<file path="config.mk">
export PLATFORM = ihp-sg13g2
export DESIGN_NAME = mmv_march_c_ram_tester
export DESIGN_NICKNAME = d
export VERILOG_FILES = /design/src/rtl/mmv_march_c_ram_tester.sv
export SDC_FILE = /design/constraint.sdc
export NUM_CORES = 1
export LEC_CHECK = 0
export BUFFER_PORTS_ARGS = -buffer_cell sg13g2_buf_2
export CAP_MARGIN = 20
export CORE_ASPECT_RATIO = 0.7
export CORE_MARGIN = 24
export CORE_UTILIZATION = 37
export CTS_CLUSTER_SIZE = 6
export DETAILED_ROUTE_END_ITERATION = 8
export GPL_ROUTABILITY_DRIVEN = 1
export SLEW_MARGIN = 20
export SYNTH_ARGS = -nofsm -noshare
export SYNTH_HDL_FRONTEND = slang
export SYNTH_SLANG_ARGS = --single-unit
</file>
<file path="constraint.sdc">
create_clock -name clk -period 3.4 [get_ports clk]
set_clock_uncertainty 0.05 [all_clocks]
set_input_delay 0.17 -clock clk [delete_from_list [all_inputs] [get_ports clk]]
set_output_delay 0.17 -clock clk [all_outputs]
set_load 0.01 [all_outputs]
</file>
<file path="src/rtl/mmv_march_c_ram_tester.sv">
// mmv_march_c_ram_tester: runs a March C- test over the whole address space of an MMV slave
// and reports mismatching reads and completion as one-cycle pulses.
module mmv_march_c_ram_tester #(
   parameter int AWIDTH = 4,
   parameter int DWIDTH = 16
) (
   input  logic              clk,
   input  logic              reset,
   input  logic              clear,
   input  logic              start,
   output logic              ready,
   output logic              fault,
   output logic              done,
   output logic [AWIDTH-1:0] m_addr,
   output logic              m_wreq,
   output logic [DWIDTH-1:0] m_wdat,
   output logic              m_rreq,
   input  logic [DWIDTH-1:0] m_rdat,
   input  logic              m_rval,
   input  logic              m_busy
);
   typedef enum logic [2:0] {IDLE, WRITE, READ, WAIT, DONE} state_t;
   state_t state, state_nxt;
   logic [2:0] elem, elem_nxt;
   logic [AWIDTH-1:0] addr, addr_nxt;
   logic desc, at_end, adv, miss;
   logic [DWIDTH-1:0] rpat;
   // E3 and E4 walk downwards; every other element walks upwards
   assign desc = elem == 3'd3 || elem == 3'd4;
   assign at_end = desc ? addr == '0 : addr == '1;
   assign rpat = (elem == 3'd2 || elem == 3'd4) ? '1 : '0;
   assign miss = state == WAIT && m_rval && m_rdat != rpat && !clear;

   always_ff @(posedge clk or negedge reset)
      if (!reset) begin
         state <= IDLE;
         elem <= '0;
         addr <= '0;
         fault <= 1'b0;
      end else begin
         state <= state_nxt;
         elem <= elem_nxt;
         addr <= addr_nxt;
         fault <= miss;
      end

   always_comb begin
      state_nxt = state;
      elem_nxt = elem;
      addr_nxt = addr;
      adv = 1'b0;
      case (state)
         IDLE: if (start) begin
            state_nxt = WRITE;
            elem_nxt = '0;
            addr_nxt = '0;
         end
         WRITE: adv = !m_busy;
         READ: state_nxt = m_busy ? READ : WAIT;
         WAIT: begin
            adv = m_rval && elem == 3'd5;
            state_nxt = (m_rval && elem != 3'd5) ? WRITE : WAIT;
         end
         default: state_nxt = IDLE;
      endcase
      // the write (or E5's read) closes one address; wrap only at element boundaries
      if (adv) begin
         if (!at_end) begin
            addr_nxt = desc ? addr - AWIDTH'(1) : addr + AWIDTH'(1);
            state_nxt = elem == 3'd0 ? WRITE : READ;
         end else if (elem == 3'd5)
            state_nxt = DONE;
         else begin
            elem_nxt = elem + 3'd1;
            addr_nxt = (elem == 3'd2 || elem == 3'd3) ? '1 : '0;
            state_nxt = READ;
         end
      end
      if (clear) state_nxt = IDLE;
   end

   always_comb begin
      ready = state == IDLE;
      done = state == DONE;
      m_wreq = state == WRITE;
      m_rreq = state == READ;
      m_addr = addr;
      m_wdat = (elem == 3'd1 || elem == 3'd3) ? '1 : '0;
   end
endmodule

</file>
======== Word-level counts from Yosys, hierarchy flattened ========
Cells that the tools add are included.
cells by class
  eq/ne operators ......................... 14
  $add $sub $neg .......................... 3
  mux-type cells .......................... 25
  reduce and logical (&&, ||, !) cells .... 15
operators by type and width
  operator             number
  $mux 16              2
  $mux 3               10
  $mux 4               7
  $ne 16x16->1         1
  $eq 3x2->1 const B   4
  $pmux 3 s4           1
  $eq 3x3->1 const B   3
  $eq 3x1->1 const B   2
  $logic_not 3->1      2
  $logic_and 1x1->1    5
  $add 4x1->4 const B  1
  $eq 4x4->1 const B   1
  $logic_not 4->1      1
  $logic_or 1x1->1     4
  $mux 2               2
  $ne 4x3->1 const B   1
  $sub 4x1->4 const B  1
  $add 3x1->3 const B  1
  $ne 3x2->1 const B   1
  $ne 3x3->1 const B   1
  $logic_not 1->1      2
  $mux 1               2
  $pmux 1 s2           1
  $reduce_and 2->1     1
word-level totals
  flip-flop bits (word level) ............. 11
  output and inout bits ................... 25
  word-level logic and storage cells ...... 61

======== Depth between registers and ports, before layout ========
Gate-level depths: netlist (run 1).
  word-level depth ........................ 6
  gate-level depth with buffers ........... 8
  gate-level depth less buffers ........... 5

======== Least setup slack after synthesis (run 1) ========
Ideal clock, no wire load.
  path kind ............................... register to register
  start point ............................. reg elem[1]
  end point ............................... reg elem[2]
  slack ................................... 2.242 ns
  data arrival time ....................... 0.985 ns
  period minus slack after synthesis ...... 1.158 ns
  library setup time ...................... 0.123 ns
  required time ........................... 3.227 ns
  cell stages (with the launch flop) ...... 8
  cells stage by stage .................... dfrbpq_1 buf_8 nand3b_1 o21ai_1 buf_4 mux2_1 a221oi_1 nand2b_1
between the ends
  cells in the longest elaborated chain, start to end .. 5
  elaborated cells between the ends (all ways) .. 11
RTL lines
  what                                                                 line  text
  from (decl)                                                          24    logic [2:0] elem, elem_nxt;
  from (signal assigned)                                               42    elem <= elem_nxt;
  parallel branches: the longest is 4 deep, another holds $add 3x1->3  --
  $mux 3 (*)                                                           67    if (adv) begin
  net elem_nxt[2]                                                      24
Mark *: on every way through the listed nets, which the timed path passes.
A chain may end at the register's enable or synchronous reset.

======== Final worst setup path (run 1) ========
  start point ............................. reg elem[0]
  end point ............................... out m_wdat[3]
between the ends
  cells in the longest elaborated chain, start to end .. 3
  elaborated cells between the ends (all ways) .. 4
RTL lines
  what                                             line  text
  $eq 3x1->1 / $eq 3x2->1 (equally long branches)  88    m_wdat = (elem == 3'd1 || elem == 3'd3) ? '1 : '0;
  $logic_or 1x1->1 (*)                             88
  $mux 16 (*)                                      88
  to (decl)                                        16    output logic [DWIDTH-1:0] m_wdat,
Mark *: on every way between the ends. The rest lies on a longest branch, timed or not.

==> impl_metrics.yaml, run 1 <==
clock_tree:
  clkTransAtPathRegs_ps: 50
  cts_resized: 0
  htree_num_levels: 1
  clockBufferDepth: 2
  cts_setup_buffers: 0
  cts_hold_buf: 0
  root_buffer: "buf_4"
  numCtsBuffers: 3
  clock_latency_ps: 170
  cts_num_sinks: 11
  cts_tree: "done"
cells_and_area:
  area.growth.synth_to_final_pct: 12.7
  antenna_cells: 0
  fin_nets: 235
  fin_area_um2: 2450
  drive_gt1_share_pct: 26.4
logic_synthesis:
  ys_seq_elements: 11
  avgSynthCellArea_um2: 12.4
  syn_nets: 198
  synth_area_leaders: "dfrbpq_1 25%, o21ai_1 6.7%, a21oi_1 5.4%"
  synth_seq_area_share_pct: 24.7
  netlist_instances: 176
  ys_types: 30
  yosys_warnings: 1
  netlist_area_um2: 2180
  synthTopCellsByCount: "16 x buf_1, 16 x o21ai_1, 13 x a21oi_1"
  synth.top_cell.area_share_pct: 24.7
  synthFlopType: "dfrbpq_1"
  post-synth-top-area-cell: "dfrbpq_1"
worst_setup_path:
  crit_top_cell: "buf_1"
  slowest_stage: "dfrbpq_1"
  crit_arrival_ps: 1310
  required_ps: 3180
  end_kind: "output port"
  critPathLaunchType: "register"
  cp.buffers_inverters: 5
  cp_cell_sequence: "buf_1, buf_1, nor2b_1, buf_1, buf_1, buf_2"
  worstSetupPathType: "reg -> out"
  critical_path.max_fanout: 8
  slowest_delay_ps: 190
  crit_family: "buffers and inverters"
  rrSetupSlack_ps: 1880
pwr:
  p_switching_mw: 0.221
  power_density_nw_per_um2: 241
  p_seq_share_pct: 36.9
  p_int_mw: 0.371
  ir_worst_vdd_v: 0.00152
  p_sw_share_pct: 37.3
  comb_power_share_pct: 52.4
  clkPwrFrac_pct: 10.7
  total_power_mw: 0.592
  p_leak_nw: 200
drt:
  vias: 1301
  drtPass1Iterations: 4
  vias_per_cell: 6.14
  drc_errors: 0
  drtIter0Drc: 88
  wl_per_cell_um: 25.1
  routed_wl_mm: 5.32
  drtAntennaViolNets: 0
timing:
  max_freq_mhz: 655
  finalMaxSlewViolations: 0
  drv_fanout: 0
  timing_hold_violations_final: 0
  setup_viol_count_final: 0
  max_slew.worst_pin.slew_ps: 320
  setup_tns_ps: 0
  rsz0062_at_grt: "false"
  period_minus_slack_ps: 1530
  max_slew_margin_pct: 87.3
  period_share_pct: 44.9
outcome:
  status: "complete, no violations"
global_route:
  grt_first_pass_wirelength_mm: 8.37
  grt_pass1_vias: 1326
  antenna_found_initial: 0
  grt_usage_pct: 4.71
  grt.overflow.total: 0
  grt_max_degree: 9
die:
  die_h_um: 112
  rows: 16
  ios: 47
  nWellTaps: 0
  dieArea_um2: 15700
  start_util_pct: 39.3
  core_area_um2: 5540
  die_w_um: 140
placed_design:
  placed_cell_area_um2: 2410
  hpwl_mm: 4.48
  port_buffers: 46
  finalWeightedCongestion: 0.560
job:
  maxCapViolCount: 0
worst_hold_path:
  hold_path.class: "in -> reg"
[state kept, by name, indices dropped and copies added, names as in the netlist]
register and flops:
fault 1, elem 3, state 3, m_addr 4
[area by class of cell]
class,count,area [um^2]
inverter,9,49.0
timing repair buffer,58,504
sequential,11,539
fill,372,3090
clock buffer,3,43.5
multi-input combinational,130,1310
clock inverter,1,5.44
[metrics by stage]
step | hold slack, ps | setup slack, ps | cells | util [%]
2_1_floorplan | 173 | 2240 | 176 | -
3_3_place_gp | 252 | 1920 | 208 | 43.4
3_5_place_dp | 248 | 1900 | 208 | 43.4
4_1_cts | 63.1 | 1860 | 212 | 44.3
5_1_grt | 67.4 | 1680 | 212 | 44.3
6_report | 68.3 | 1870 | 212 | 44.3
[metal layers]
layer | GRT usage [%] | vias up | wire length [um]
Metal1 | - | 691 | -
Metal2 | 11.8 | 591 | 2770
Metal3 | 7.55 | 19 | 2480
Metal4 | 0 | 0 | 76
Metal5 | 0 | - | 0
[final timing paths]
path | start | depth (start not counted) | to
setup reg to reg | elem[2] | 6 | elem[2]
setup / recovery | elem[0] | 6 | m_wdat[3]
max in group asynchronous | reset | 2 | elem[0]
hold / removal | clear | 2 | state[0]
min in group asynchronous | reset | 1 | m_addr[3]
hold reg to reg | m_addr[2] | 2 | m_addr[2]
[worst reg2reg max path, stage delays in order (launching register included)]
cell	delay [ps]
dfrbpq_1	260
buf_1	180
nand2b_2	110
o21ai_1	300
mux2_1	270
a221oi_1	160
nand2b_1	70
[cell families (layout without fill, tap and decap cells)]
kind of cell           count (synthesis)  in the layout  synth area share [%]
AND/OR/NAND/NOR                       85             85                  37.4
AO/OA/AOI/OAI                         40             40                  18.6
buffers and inverters                 35             71                  15.0
flip-flops                            11             11                  24.7
multiplexers                           5              5                  4.33
[power by group through the flow]
stage               combinational, mW  clock (mW)  sequential [mW]
finish                          0.310      0.0633            0.219
global route                    0.348      0.0699            0.222
CTS                             0.308      0.0641            0.219
detailed placement              0.307           0            0.221
global placement                0.312           0            0.221
floorplan                       0.256           0            0.223
[cells in the final DEF, fill, tap and decap left out, types with 3 or more instances in the layout]
| cell type | synthesis | final |
|---|---|---|
| nand2_1 | 12 | 12 |
| o21ai_1 | 16 | 16 |
| and2_1 | 6 | 6 |
| dfrbpq_1 | 11 | 11 |
| a221oi_1 | 3 | 3 |
| nor2_1 | 11 | 11 |
| nor4_1 | 9 | 9 |
| buf_4 | 5 | 3 |
| inv_1 | 9 | 10 |
| nor2b_1 | 3 | 3 |
| buf_2 | 2 | 46 |
| a21o_1 | 6 | 6 |
| mux2_1 | 3 | 3 |
| a21oi_1 | 13 | 13 |
| nor3_1 | 5 | 5 |
| nand2b_1 | 10 | 10 |
| nand4_1 | 8 | 8 |
| nand3_1 | 9 | 9 |
| nand3b_1 | 4 | 4 |
| buf_1 | 16 | 12 |
(Power assumes the default switching activity.)
==> run 2: changes to the inputs <==
==> constraint.sdc (replaced) <==
create_clock -name clk -period 1.5 [get_ports clk]
set_clock_uncertainty 0.05 [all_clocks]
set_input_delay 0.075 -clock clk [delete_from_list [all_inputs] [get_ports clk]]
set_output_delay 0.075 -clock clk [all_outputs]
set_load 0.01 [all_outputs]
==> run 2 against run 1 <==
  * Clock power is 140% higher
  * Sequential share of layout area decreased by 0.40 points
  * Setup slack got worse by 1700 ps
  * Final area rose by 1.8%
  * Sequential power grew 130%
  * Critical path depth shrank 1
  * Routed wire length up 5.1%
  * Via count up 5.1%
  * Register-to-register slack worse by 1700 ps
  * Combinational power grew 140%
  * Critical path type unchanged
==> impl_metrics.yaml, run 2 (synthesis results as in run 1) <==
drt:
  wl_per_cell_um: 25.8
  drtPass1Iterations: 4
  drtIter0Drc: 89
  vias: 1368
  drc_errors: 0
  routed_wl_mm: 5.59
  drtAntennaViolNets: 0
  vias_per_cell: 6.30
worst_setup_path:
  required_ps: 1370
  slowest_delay_ps: 250
  critical_path.max_fanout: 8
  rr_worst_depth: 5
  cp_cell_sequence: "buf_1, nor2b_1, buf_1, buf_1, buf_2"
  end_kind: "output port"
  crit_arrival_ps: 1200
  critPathLaunchType: "register"
  worstSetupPathType: "reg -> out"
  crit_top_cell: "buf_1"
  slowest_stage: "dfrbpq_1"
pwr:
  p_leak_nw: 202
  clkPwrFrac_pct: 10.7
  total_power_mw: 1.39
  comb_power_share_pct: 52.6
  p_int_mw: 0.855
  power_density_nw_per_um2: 558
  p_seq_share_pct: 36.8
  p_switching_mw: 0.539
  p_sw_share_pct: 38.7
  ir_worst_vdd_v: 0.00317
die:
  die_h_um: 112
  ios: 47
  dieArea_um2: 15700
  die_w_um: 140
  rows: 16
  core_area_um2: 5540
  nWellTaps: 0
  start_util_pct: 39.3
placed_design:
  port_buffers: 46
  hpwl_mm: 4.71
  finalWeightedCongestion: 0.548
timing:
  rsz0062_at_grt: "false"
  max_slew.worst_pin.slew_ps: 303
  period_minus_slack_ps: 1320
  setup_tns_ps: 0
  drv_fanout: 0
  finalMaxSlewViolations: 0
  max_freq_mhz: 757
  max_slew_margin_pct: 87.9
  setup_viol_count_final: 0
  timing_hold_violations_final: 0
  period_share_pct: 88.0
cells_and_area:
  largest_register_ffs: 4
  mostFrequentLayoutCells: "46 x buf_2, 16 x o21ai_1, 16 x buf_1, 13 x a21oi_1, 12 x nand2_1"
  area.growth.synth_to_final_pct: 14.7
  mostFrequentLayoutCell: "buf_2"
  fin_nets: 240
  antenna_cells: 0
  drive_gt1_share_pct: 25.8
  utilization_pct: 45.1
  fillers: 348
clock_tree:
  cts_num_sinks: 11
  numCtsBuffers: 3
  cts_tree: "done"
  clockBufferDepth: 2
  htree_num_levels: 1
  clkTransAtPathRegs_ps: 50
  cts_setup_buffers: 0
  root_buffer: "buf_4"
  clock_latency_ps: 180
  cts_resized: 0
job:
  maxCapViolCount: 0
global_route:
  grt_max_degree: 9
  grt_usage_pct: 4.91
  grt.overflow.total: 0
  grt_first_pass_wirelength_mm: 8.88
  antenna_found_initial: 0
  grt_pass1_vias: 1395
worst_hold_path:
  hold_path.class: "in -> async"
outcome:
  status: "complete, no violations"
## run 2: repair_timing
item | in CTS | in global routing
hold buffers | 1 | 0
endpoints found under the hold margin | 2 | 0
setup endpoints to repair | 0 | 0
## run 2: metal layers
metal / up-vias / global-route usage, % / routed length [um]
Metal5: - / 0 / 0
Metal3: 46 / 8.06 / 2550
Metal4: 0 / 0 / 177
Metal1: 706 / - / -
Metal2: 616 / 12.1 / 2860
## run 2: layout make-up
class                   count  area, um^2  share of cell area (%)
clock inverters             1        5.44                   0.218
repair buffers             63         550                    22.0
multi-input cells         130        1310                    52.5
inverters                   9        49.0                    1.96
clock buffers               3        43.5                    1.74
flip-flops and latches     11         539                    21.6
## run 2: critical path, delay by kind of cell, from the launching register on
family	cells	cell delay, ps
flops	1	250
buf+inv	4	600
simple gates	1	170
## run 2: power groups by stage
stage / Sequential [mW] / Clock [mW] / Combinational [mW]
3_5_place_dp: 0.517 / 0 / 0.716
4_1_cts: 0.511 / 0.150 / 0.722
6_report: 0.512 / 0.149 / 0.733
3_3_place_gp: 0.512 / 0 / 0.728
5_1_grt: 0.518 / 0.161 / 0.807
2_1_floorplan: 0.504 / 0 / 0.580
## run 2: path summary, 6_finish.rpt
check / slack (ps) / endpoint / start
min in group clk: 70 / state[0] / m_busy
setup / recovery: 180 / m_wdat[14] / elem[0]
hold / removal: 70 / elem[2] / reset
setup reg to reg: 220 / elem[1] / state[1]
hold reg to reg: 380 / m_addr[2] / m_addr[2]
max in group asynchronous: 1080 / m_addr[0] / reset
## run 2: per-stage QoR
| step | std cells | hold WS (ps) | cell area [um^2] | setup slack [ps] |
|---|---|---|---|---|
| 2_1_floorplan | 176 | 77.7 | 2180 | 342 |
| 3_3_place_gp | 212 | 175 | 2430 | 263 |
| 3_5_place_dp | 212 | 167 | 2430 | 258 |
| 4_1_cts | 217 | 64.1 | 2500 | 175 |
| 5_1_grt | 217 | 73.5 | 2500 | 57.0 |
| 6_report | 217 | 68.1 | 2500 | 179 |
